## src/rtl/tap_pkg.sv

```systemverilog
// Shared types and constants for the parametrised JTAG TAP controller.
// State codes match the 4-bit observation encoding of the existing route block.
package tap_pkg;

  typedef enum logic [3:0] {
    EX2DR = 4'h0,
    EX1DR = 4'h1,
    SHDR  = 4'h2,
    PSDR  = 4'h3,
    SELIR = 4'h4,
    UPDR  = 4'h5,
    CAPDR = 4'h6,
    SELDR = 4'h7,
    EX2IR = 4'h8,
    EX1IR = 4'h9,
    SHIR  = 4'hA,
    PSIR  = 4'hB,
    RTI   = 4'hC,
    UPIR  = 4'hD,
    CAPIR = 4'hE,
    TLR   = 4'hF
  } tap_state_e;

  typedef enum logic [1:0] {
    DR_BYPASS = 2'd0,
    DR_IDCODE = 2'd1,
    DR_USER   = 2'd2
  } dr_sel_e;

  localparam int IDCODE    = 1;
  localparam int USER_BASE = 2;

  // BYPASS is the all-ones instruction for whatever IR width is in use.
  function automatic logic [31:0] bypass_code(input int ir_w);
    return (32'd1 << ir_w) - 32'd1;
  endfunction

endpackage

```

## src/rtl/tap_fsm.sv

```systemverilog
// IEEE 1149.1 sixteen-state TAP controller: state register and TMS-driven
// next-state logic only; all data-path actions live in the parent.
module tap_fsm
  import tap_pkg::*;
(
  input  logic       i_clk,
  input  logic       i_rst_n,
  input  logic       i_tms,
  output tap_state_e o_state,
  output tap_state_e o_state_nxt
);

  tap_state_e r_state;
  tap_state_e w_state_nxt;

  always_ff @(posedge i_clk) begin
    if (!i_rst_n) begin
      r_state <= TLR;
    end else begin
      r_state <= w_state_nxt;
    end
  end

  always_comb begin
    w_state_nxt = r_state;
    case (r_state)
      TLR:   w_state_nxt = i_tms ? TLR   : RTI;
      RTI:   w_state_nxt = i_tms ? SELDR : RTI;
      SELDR: w_state_nxt = i_tms ? SELIR : CAPDR;
      SELIR: w_state_nxt = i_tms ? TLR   : CAPIR;
      CAPDR: w_state_nxt = i_tms ? EX1DR : SHDR;
      SHDR:  w_state_nxt = i_tms ? EX1DR : SHDR;
      EX1DR: w_state_nxt = i_tms ? UPDR  : PSDR;
      PSDR:  w_state_nxt = i_tms ? EX2DR : PSDR;
      EX2DR: w_state_nxt = i_tms ? UPDR  : SHDR;
      UPDR:  w_state_nxt = i_tms ? SELDR : RTI;
      CAPIR: w_state_nxt = i_tms ? EX1IR : SHIR;
      SHIR:  w_state_nxt = i_tms ? EX1IR : SHIR;
      EX1IR: w_state_nxt = i_tms ? UPIR  : PSIR;
      PSIR:  w_state_nxt = i_tms ? EX2IR : PSIR;
      EX2IR: w_state_nxt = i_tms ? UPIR  : SHIR;
      UPIR:  w_state_nxt = i_tms ? SELDR : RTI;
      default: w_state_nxt = TLR;
    endcase
  end

  assign o_state     = r_state;
  assign o_state_nxt = w_state_nxt;

endmodule

```

## src/rtl/tap_ctrl_param.sv

```systemverilog
// Parametrised JTAG TAP: instruction register, BYPASS/IDCODE/USERk data
// registers sharing one DR shift chain, and the serial TDO mux.
module tap_ctrl_param
  import tap_pkg::*;
#(
  parameter int          IR_W       = 4,
  parameter int          USER_W     = 8,
  parameter int          NUM_USER   = 2,
  parameter logic [31:0] IDCODE_VAL = 32'h1000_0001
) (
  input  logic                         GCLK,
  input  logic                         TRST_N,
  input  logic                         TMS,
  input  logic                         TDI,
  output logic                         TDO,
  output logic                         TDO_EN,
  output logic [3:0]                   state_obs,
  output logic [IR_W-1:0]              ir_obs,
  input  logic [NUM_USER*USER_W-1:0]   user_in,
  output logic [NUM_USER*USER_W-1:0]   user_out,
  output logic [NUM_USER-1:0]          user_upd
);

  // One physical DR chain long enough for IDCODE or the widest user register.
  localparam int DR_W  = (USER_W > 32) ? USER_W : 32;
  localparam int DR_IW = $clog2(DR_W);
  localparam logic [IR_W-1:0] BYPASS_CODE = IR_W'(bypass_code(IR_W));

  tap_state_e w_state;
  tap_state_e w_state_nxt;

  logic [IR_W-1:0]            r_ir;
  logic [IR_W-1:0]            r_ir_sr;
  logic [DR_W-1:0]            r_dr_sr;
  logic [NUM_USER*USER_W-1:0] r_user_out;
  logic [NUM_USER-1:0]        r_user_upd;

  dr_sel_e                    w_sel;
  logic [NUM_USER-1:0]        w_user_hit;
  logic [DR_W-1:0]            w_dr_cap;
  logic [DR_W-1:0]            w_dr_shift;
  logic [DR_IW-1:0]           w_dr_msb;
  logic                       w_tdo;

  tap_fsm u_fsm (
    .i_clk       (GCLK),
    .i_rst_n     (TRST_N),
    .i_tms       (TMS),
    .o_state     (w_state),
    .o_state_nxt (w_state_nxt)
  );

  // Instruction decode; BYPASS wins if a user code would alias all-ones.
  always_comb begin
    w_sel      = DR_BYPASS;
    w_user_hit = '0;
    if (r_ir == BYPASS_CODE) begin
      w_sel = DR_BYPASS;
    end else if (r_ir == IR_W'(IDCODE)) begin
      w_sel = DR_IDCODE;
    end else begin
      for (int k = 0; k < NUM_USER; k++) begin
        if (r_ir == IR_W'(USER_BASE + k)) begin
          w_sel         = DR_USER;
          w_user_hit[k] = 1'b1;
        end
      end
    end
  end

  always_comb begin
    w_dr_cap = '0;
    w_dr_msb = '0;
    case (w_sel)
      DR_IDCODE: begin
        w_dr_cap[31:0] = IDCODE_VAL;
        w_dr_msb       = DR_IW'(31);
      end
      DR_USER: begin
        for (int k = 0; k < NUM_USER; k++) begin
          if (w_user_hit[k]) begin
            w_dr_cap[USER_W-1:0] = user_in[k*USER_W +: USER_W];
          end
        end
        w_dr_msb = DR_IW'(USER_W - 1);
      end
      default: begin
        w_dr_cap = '0;
        w_dr_msb = '0;
      end
    endcase
  end

  // TDI enters at the top of the selected register's length, not the chain's.
  always_comb begin
    w_dr_shift           = {1'b0, r_dr_sr[DR_W-1:1]};
    w_dr_shift[w_dr_msb] = TDI;
  end

  always_ff @(posedge GCLK) begin
    if (!TRST_N) begin
      r_ir_sr <= '0;
    end else if (w_state == CAPIR) begin
      r_ir_sr <= IR_W'(2'b01);
    end else if (w_state == SHIR) begin
      r_ir_sr <= {TDI, r_ir_sr[IR_W-1:1]};
    end
  end

  always_ff @(posedge GCLK) begin
    if (!TRST_N) begin
      r_ir <= IR_W'(IDCODE);
    end else if (w_state_nxt == TLR) begin
      r_ir <= IR_W'(IDCODE);
    end else if (w_state == UPIR) begin
      r_ir <= r_ir_sr;
    end
  end

  always_ff @(posedge GCLK) begin
    if (!TRST_N) begin
      r_dr_sr <= '0;
    end else if (w_state == CAPDR) begin
      r_dr_sr <= w_dr_cap;
    end else if (w_state == SHDR) begin
      r_dr_sr <= w_dr_shift;
    end
  end

  // Update pulse lasts exactly the cycle after the UPDR edge.
  always_ff @(posedge GCLK) begin
    if (!TRST_N) begin
      r_user_out <= '0;
      r_user_upd <= '0;
    end else begin
      r_user_upd <= '0;
      if (w_state == UPDR) begin
        for (int k = 0; k < NUM_USER; k++) begin
          if (w_user_hit[k]) begin
            r_user_out[k*USER_W +: USER_W] <= r_dr_sr[USER_W-1:0];
            r_user_upd[k]                  <= 1'b1;
          end
        end
      end
    end
  end

  always_comb begin
    w_tdo = 1'b0;
    if (w_state == SHIR) begin
      w_tdo = r_ir_sr[0];
    end else if (w_state == SHDR) begin
      w_tdo = r_dr_sr[0];
    end
  end

  assign TDO       = w_tdo;
  assign TDO_EN    = (w_state == SHIR) || (w_state == SHDR);
  assign state_obs = w_state;
  assign ir_obs    = r_ir;
  assign user_out  = r_user_out;
  assign user_upd  = r_user_upd;

endmodule
```

## config.mk

```make
export PLATFORM = asap7
export DESIGN_NAME = tap_ctrl_param
export DESIGN_NICKNAME = d
export VERILOG_FILES = /design/src/rtl/tap_pkg.sv /design/src/rtl/tap_fsm.sv /design/src/rtl/tap_ctrl_param.sv
export SDC_FILE = /design/constraint.sdc
export NUM_CORES = 1
export LEC_CHECK = 0
export ABC_AREA = 1
export BUFFER_PORTS_ARGS = -buffer_cell BUFx2_ASAP7_75t_R
export CORE_MARGIN = 3
export CORE_UTILIZATION = 35
export CORNER = WC
export DETAILED_ROUTE_END_ITERATION = 8
export HOLD_SLACK_MARGIN = 8.0
export PLACE_DENSITY = 0.62
export SLEW_MARGIN = 40
export SYNTH_ARGS = -nofsm -noshare
export SYNTH_HDL_FRONTEND = slang
export SYNTH_SLANG_ARGS = --single-unit
```

## constraint.sdc

```tcl
# times in ps, capacitances in fF
create_clock -name GCLK -period 410 [get_ports GCLK]
set_clock_uncertainty 10 [all_clocks]
set_input_delay 82 -clock GCLK [delete_from_list [all_inputs] [get_ports GCLK]]
set_output_delay 82 -clock GCLK [all_outputs]
set_load 0.5 [all_outputs]
```

* After elaboration in Yosys (flattened, before gate mapping)
Index checks and enable logic that the tools add are counted.
Cells by class: reductions and logical operators 13, order comparisons 2, multiplexer cells 37, bitwise logic cells 1, eq/ne operators 22
Operators by type and width (count):
- 32-bit two-way mux | 2
- 4-bit one-hot mux with 12 select lines | 1
- 4-bit == test, second input constant | 10
- 32-bit bitwise mux | 1
- 2-bit two-way mux | 12
- 21-bit two-way mux | 1
- 4-bit by 2-bit == test with 1-bit output, second input constant | 4
- 4-bit by 3-bit == test with 1-bit output, second input constant | 4
- 8-bit two-way mux | 2
- 8-bit one-hot mux with 2 select lines | 1
- 3-bit two-way mux | 4
- 1-bit two-way mux | 10
- 5-bit one-hot mux with 2 select lines | 1
- 4-bit by 1-bit == test with 1-bit output, second input constant | 2
- 2-bit OR reduction | 4
- 5-bit by 6-bit < comparator with 1-bit output, second input constant | 1
- 2-bit AND reduction | 3
- 1-bit demux with 5-bit select | 1
- 5-bit by 1-bit >= comparator with 1-bit output, second input constant | 1
- 4-bit zero test | 1
- 4-bit two-way mux | 1
- 2-bit nonzero test | 2
- 3-bit OR reduction | 1
- 2-bit by 1-bit == test with 1-bit output, second input constant | 1
- other kinds (4) | 4
Word-level totals: logic and storage cells 83, input port bits 20, output and inout bits 28, register bits after elaboration 62

* Logic depth before layout (Yosys ltp)
Gate-level depths: netlist of run 1.
depth after elaboration 14, mapped depth 8, gate-level depth less buffers 8

* By module
Synthesis of run 1 repeated with hierarchy kept, for this count alone.
Second synthesis, totals: cells, all modules 351, area, all modules 48.216 um^2
By module, submodules not included:
- tap_ctrl_param | area each 43.215 um^2, seq. area each 16.913 um^2, times used 1, cells an instance 308
- tap_fsm | area each 5.001 um^2, seq. area each 1.166 um^2, times used 1, cells an instance 43

* Least setup slack after synthesis of run 1
No wires, ideal clock.
path type reg-to-output, start register u_fsm.r_state[0], in the netlist u_fsm.o_state[0], end output TDO, stages on the path, launching flop included 7, required time 318.0 ps, path buffers 0, path slack 24.6 ps, arrival 293.4 ps, path through DFFHQNx1 > INVx4 > NOR2x1 > NAND2x1 > NOR2x2 > INVx2 > OAI22x1
On the way: cells in the longest elaborated chain, start to end 3, elaborated cells on any way between the ends 4, those cells by class eq/ne: 2; mux: 2
RTL lines:
- from (decl) | RTL line tap_fsm.sv:13 | tap_state_e r_state;
- from (signal assigned) | RTL line tap_fsm.sv:20 | r_state <= w_state_nxt;
- 4-bit by 2-bit == test with 1-bit output | RTL line tap_ctrl_param.sv:152 | end else if (w_state == SHDR) begin
- 1-bit two-way mux | RTL line tap_ctrl_param.sv:152
- 1-bit two-way mux (*) | RTL line tap_ctrl_param.sv:150 | if (w_state == SHIR) begin
- to (decl) | RTL line tap_ctrl_param.sv:15 | output logic TDO,
Mark *: on every way between the ends. The rest lies on a longest branch, timed or not.

* Final worst setup path of run 1
Same ends and word-level chain as after synthesis.

==> metrics, run 1 <==
status=complete, but fails checks; failing checks=setup timing; initial core utilization=0.359; final hold violations=0; Mapped Cells=346; fillers=660; most frequent cell after synthesis=DFFHQNx1; CP Data Required Time=318 ps; synth unique cells=31; Max Root-Sink Buffers=2; Max Clk Rate=2250 MHz; share of cells above drive strength 1=0.362; Synth area leaders=DFFHQNx1, AOI21x1, AOI211x1, NAND2x1, OA21x2; Root Buffer=BUFx4; CP peak stage delay=100 ps; CTS tree=built; antenna viol nets, final=0; most used flip-flop cell after synthesis=DFFHQNx1; Syn Area/Cell=~0.14 um2; Net Count, Synth=366; Startpoint Class=flip-flop; vias per cell=approximately 6.3; CP Cell Sequence=BUFx3 > NAND2x2 > NOR3x2 > INVx2 > OAI22x1 > BUFx3; maximum level of the CTS H-tree=3; die span in y=17.6 um; initial DRC count=75; worst skew pair latency=approximately 90 ps; Worst VDD drop=1980 uV; first-pass GRT wire length=1.49 mm; drt pass-1 iters=4; GPL Wtd Cong=0.511; leakage=approximately 740 nW; Commonest cells post-synth=DFFHQNx1, NAND2x1, INVx1; CTS buffer count=9; most frequent CP cell=BUFx3; PD cells=6000 mW/mm2; Clock Sinks=62; Cell Rows=42; Yosys top cell by area=DFFHQNx1; busiest grt layer=M2; Max Slew Vio Count=0; Worst path top cell family by delay=flip-flops; #FFs+latches synth=62; die width=17.6 um; Die ar.=310 um2; RSZ-0062 raised after global routing=true; antenna cell count=0; Max stage delay cell, worst path=DFFHQNx1; PortBufs=47; Tot GR Track Use=0.0375; M4 Resource Use GR=0.0163; final worst slack=-34.6 ps; Setup CP Type=flip-flop to primary output; Yosys warnings=1; critical path arrival=353 ps; Tcrit/Tclk final=1.08; worst slew pin tran=108 ps; DRC Markers=0; area grow syn2layout=20.2%; Clock transition at path regs=roughly 32 ps; Power Total=340 uW; core box area=about 130 um2; Hold Path Class=primary input to flip-flop; nets=438; # hold bufs at CTS=0; # IOs=48; vias in the first global route=between 2k and 3k; largest net degree at the start of global routing=30; ys async rst share=0; M2 Use GR=0.0814; Critical Path End Type=primary output; Slew HR=0.662; worst path bufs/invs=3; # setup viols final=3; share of Yosys cell area claimed by the top area cell type=0.384; Min Clock Period, post-route=445 ps; grt total ovfl=0; via count=3174; fraction of M3 tracks used by global routing=0.0679; Mapped Area=47.1 um2; post-layout util=0.432; maxcap violations=0; routed length per placed instance=1.90 um; sequential fraction of the synthesis area=0.384; CP max FO=2; final WL=963 um; hpwl dp=712 um
-- routing by layer --
layer	up-vias	wire length [um]	part of all wire
M1	1298	-	-
M2	1720	386	0.40
M3	114	436	0.45
M4	42	70	0.073
M5	0	69	0.072
M6	0	0	0
M7	-	0	0
-- metrics by stage --
step | hold WS, ps | area, um2 | setup TNS [ps] | instances | setup slack (ps)
2_1_floorplan | 71.2 | 47.1 | 0 | 346 | 24.7
3_3_place_gp | 73.9 | 52.8 | 0 | 474 | 17.9
3_5_place_dp | 73.7 | 52.8 | 0 | 474 | 10.6
4_1_cts | 11.4 | 55.8 | -79.4 | 500 | -35.8
5_1_grt | 8.20 | 56.6 | -218 | 507 | -50.6
6_report | 12.1 | 56.6 | -85.2 | 507 | -34.6
-- timing repair --
item / 4_1_cts / 5_1_grt
pin swaps: 2 / 4
setup endpoints to repair: 4 / 53
setup buffers: 10 / 6
gates cloned: 0 / 1
gates resized for setup: 7 / 9
-- kinds of logic (layout without fill, tap and decap cells) --
| kind of cell | after synthesis | after routing | synth area share |
|---|---|---|---|
| simple gates | 105 | 106 | 0.224 |
| flops | 62 | 62 | 0.384 |
| compound gates | 109 | 109 | 0.298 |
| buf+inv | 70 | 146 | 0.0941 |
-- layout make-up --
class | instances | area [um2] | share of cell area
Sequential cell | 62 | 18.1 | 0.319
Clock inverter | 1 | 0.0729 | 0.00129
Tap cell | 84 | 2.45 | 0.0432
Inverter | 50 | 2.78 | 0.0492
Clock buffer | 15 | 1.98 | 0.0350
Timing Repair Buffer | 80 | 6.46 | 0.114
Multi-Input combinational cell | 215 | 24.8 | 0.438
-- cell usage in the layout (no fill, tap or decap) --
| cell type | instances |
|---|---|
| NOR2x1 | 13 |
| AOI211x1 | 23 |
| AND4x1 | 8 |
| NOR3x1 | 1 |
| BUFx3 | 6 |
| BUFx4 | 9 |
| DFFHQNx1 | 62 |
| OAI22x1 | 2 |
| OR3x1 | 4 |
| INVx2 | 2 |
| AND3x4 | 1 |
| BUFx2 | 70 |
| INVx3 | 3 |
| NAND3x1 | 3 |
| AOI21x1 | 37 |
| INVx1 | 38 |
| NAND2x1 | 44 |
| INVx6 | 2 |
| NOR3x2 | 1 |
| INVx4 | 5 |
| NAND2x2 | 7 |
| BUFx10 | 3 |
| AOI22x1 | 7 |
| BUFx6f | 5 |
| INVx11 | 1 |
| AOI221x1 | 1 |
| BUFx24 | 1 |
| AND2x2 | 4 |
| OAI21x1 | 14 |
| NOR2x2 | 6 |
| AND3x1 | 12 |
| BUFx4f | 1 |
| AND3x2 | 2 |
| OA21x2 | 24 |
| AO21x1 | 1 |
-- state kept, by name, indices dropped and copies added, names as in the netlist --
signal and flops:
u_fsm.o_state 4, ir_obs 4, r_ir_sr 4, user_out 16
user_upd 2, r_dr_sr 32
-- worst reg2reg max path: stages (launching register included) --
cell	delay, ps
DFFHQNx1	98
BUFx3	42
NAND2x2	19
BUFx2	41
NOR2x2	35
AND2x2	78
OAI21x1	39
AOI21x1	22
-- worst paths after layout --
path | startpoint | end | slack, ps | depth (start not counted)
max | u_fsm.o_state[0] | TDO | -35 | 6
min | TRST_N | u_fsm.o_state[3] | 12 | 2
max reg2reg | u_fsm.o_state[0] | r_dr_sr[2] | 2 | 7
min reg2reg | r_dr_sr[15] | r_dr_sr[15] | 74 | 1
-- report_power, final --
| part | switching [mW] | total, mW | internal (mW) |
|---|---|---|---|
| Combinational | 0.0379 | 0.0635 | 0.0251 |
| Clock | 0.0500 | 0.122 | 0.0721 |
| Sequential | 0.00506 | 0.154 | 0.149 |
| Total | 0.0930 | 0.340 | 0.246 |
No activity file was read; power rests on OpenSTA's default activity.
==> run 2: changes to the inputs <==
--- a/config.mk
+++ b/config.mk
@@ -5,14 +5,13 @@
 export SDC_FILE = /design/constraint.sdc
 export NUM_CORES = 1
 export LEC_CHECK = 0
-export ABC_AREA = 1
 export BUFFER_PORTS_ARGS = -buffer_cell BUFx2_ASAP7_75t_R
 export CORE_MARGIN = 3
 export CORE_UTILIZATION = 35
 export CORNER = WC
 export DETAILED_ROUTE_END_ITERATION = 8
 export HOLD_SLACK_MARGIN = 8.0
-export PLACE_DENSITY = 0.62
+export PLACE_DENSITY = 0.64
 export SLEW_MARGIN = 40
 export SYNTH_ARGS = -nofsm -noshare
 export SYNTH_HDL_FRONTEND = slang
==> constraint.sdc (replaced) <==
# times in ps, capacitances in fF
create_clock -name GCLK -period 400 [get_ports GCLK]
set_clock_uncertainty 10 [all_clocks]
set_input_delay 80 -clock GCLK [delete_from_list [all_inputs] [get_ports GCLK]]
set_output_delay 80 -clock GCLK [all_outputs]
set_load 0.5 [all_outputs]
==> run 2 against run 1 <==
  * The run still ends with setup timing unresolved
  * First-iteration DRC count grew 55%
  * Count of clock-buffer cells in the layout shrank 2
  * Power shrank 12%
  * Die area shrank 2.0%
  * Sequential cell count is the same
  * Area after synthesis shrank 3.0%
  * Combinational power shrank 9.1%
  * Setup slack gained 1.8 ps
  * Cell area shrank 5.2%
  * Largest power group unchanged
  * Highest routed layer unchanged
==> metrics, run 2 <==
PortBufs=47; sequential fraction of the synthesis area=0.396; Clock Sinks=62; R2R Path End=user_out[11]; share of Yosys cell area claimed by the top area cell type=0.396; Clock transition at path regs=around 30 ps; failing checks=setup timing; Worst VDD drop=between 1500 and 2000 uV; Min Clock Period, post-route=433 ps; Yosys warnings=1; Hold Path Class=primary input to flip-flop; max reg flops=32; Simple-Gate Fraction of Synth Area=0.223; Startpoint Class=flip-flop; Die ar.=304 um2; via count=3342; largest family of logic cells by synthesized area=compound AO/OA/AOI/OAI gates; ys async rst share=0; register bank with the most flops=r_dr_sr; grt total ovfl=0; Post-Place Worst Slack=23.9 ps; WL M4=approximately 110 um; vias in the first global route=3052; antenna cell count=0; vias per cell=6.37; commonest non-fill, non-tap cell in the layout=BUFx2; Commonest cells post-synth=DFFHQNx1, INVx1, OA21x2; worst slew pin tran=111 ps; most frequent cell after synthesis=DFFHQNx1; first-pass GRT wire length=between 1.5 and 2 mm; drt pass-1 iters=2; CP Launch Point=u_fsm.o_state[3]; PD cells=5590 mW/mm2; worst skew pair latency=approximately 90 ps; status=complete, but fails checks; Max Slew Vio Count=0; Max Root-Sink Buffers=2; R2R Setup Slk=-13 ps; core box area=126 um2; CTS buffer count=9; Critical Path End Type=primary output; DRC Markers=0; maxcap violations=0; # setup viols final=10; share of cells above drive strength 1=0.479; synth unique cells=26; nets=460; Power Total=about 300 uW; Syn Area/Cell=between 0.1 and 0.15 um2; Tcrit/Tclk final=1.08; Root Buffer=BUFx4; CP Data Required Time=between 300 and 400 ps; Compound-Gate Fraction of Synth Area=0.238; #FFs+latches synth=62; die span in y=17.4 um; hpwl dp=711 um; Synth area leaders=DFFHQNx1, OA21x2, AND2x2, AND3x1, INVx1; Tot GR Track Use=0.0391; final worst slack=-32.8 ps; reg2reg start=u_fsm.o_state[2]; routed length per placed instance=roughly 1.9 um; area share of fa/ha/maj cells after synthesis=0; largest net degree at the start of global routing=37; leakage=between 700 and 800 nW; most frequent cells in the layout=BUFx2, DFFHQNx1, INVx1, OA21x2, AND2x2; Yosys top cell by area=DFFHQNx1; routed wl M3=approximately 430 um; # hold bufs at CTS=0; area grow syn2layout=17.5%; Net Count, Synth=394; Hold WS=25.5 ps; Mapped Cells=around 370; initial core utilization=0.362; maximum level of the CTS H-tree=3; most used flip-flop cell after synthesis=DFFHQNx1; Setup CP Type=flip-flop to primary output; RSZ-0062 raised after global routing=true; xor/xnor share of the synthesized area=0; M2 WL=392 um; Mapped Area=45.7 um2; GPL Wtd Cong=0.523; antenna viol nets, final=0; Cell Rows=41; initial DRC count=116; Max Clk Rate=between 2000 and 2500 MHz; end of the critical path=TDO; CP max FO=2; Worst Reg2Reg Path Length in Cells=7; CTS tree=built; die width=between 15 and 20 um; final WL=about 980 um; critical path arrival=343 ps; # IOs=48; Setup Total Neg Slack=-131 ps; Slew HR=0.654; final hold violations=0
==> run 2: critical path, stage by stage, from the launching register on <==
cell and delay, ps:
DFFHQNx1 88, BUFx3 37, INVx4 11, OR4x1 62, OAI21x1 24, BUFx3 31
==> run 2: power breakdown <==
| part | total [mW] | switching, mW | internal [mW] |
|---|---|---|---|
| clock | 0.0913 | 0.0480 | 0.0432 |
| sequential | 0.151 | 0.00265 | 0.149 |
| combinational | 0.0577 | 0.0287 | 0.0284 |
==> run 2: layout make-up <==
cell class / instances / area [um2]
fillers: 629 / 72.4
clock buffers: 13 / 1.30
repair buffers: 96 / 8.02
multi-input cells: 211 / 21.1
flip-flops and latches: 62 / 18.1
well taps: 82 / 2.39
clock inverters: 1 / 0.0729
inverters: 60 / 2.78
==> run 2: cells by family after synthesis <==
| group | after synthesis |
|---|---|
| compound gates | 98 |
| buf+inv | 101 |
| simple gates | 113 |
| flops | 62 |
==> run 2: stage by stage <==
stage / utilization / std cells / area [um2]
final: 0.426 / 525 / 53.7
after CTS: 0.414 / 511 / 52.2
after detailed placement: 0.390 / 480 / 49.1
after global routing: 0.426 / 525 / 53.7
after global placement: 0.390 / 480 / 49.1
after floorplan: - / 374 / 45.7
==> run 2: how the worst min path moves through the flow <==
stage                     startpoint               end  slack [ps]  cells past startpoint
after floorplan           r_ir_sr[2]         ir_obs[2]          76                      1
after global placement    r_ir_sr[2]         ir_obs[2]          82                      1
after detailed placement  r_ir_sr[2]         ir_obs[2]          84                      1
after CTS                        TMS  u_fsm.o_state[0]          21                      2
after global routing             TMS  u_fsm.o_state[0]          20                      2
final                            TMS  u_fsm.o_state[0]          26                      2
==> run 2: metal layers <==
layer	share of wire	vias up	global-route usage
M1	-	1369	-
M2	0.40	1773	0.0857
M3	0.44	153	0.0684
M4	0.11	47	0.0227
M5	0.047	0	0.0157
M6	0	0	0
M7	0	-	0
==> run 2: timing repair <==
action | 4_1_cts | 5_1_grt
pin swaps | 4 | 4
setup endpoints to repair | 5 | 40
setup buffers | 17 | 14
gates resized for setup | 21 | 16
gates cloned | 0 | 0
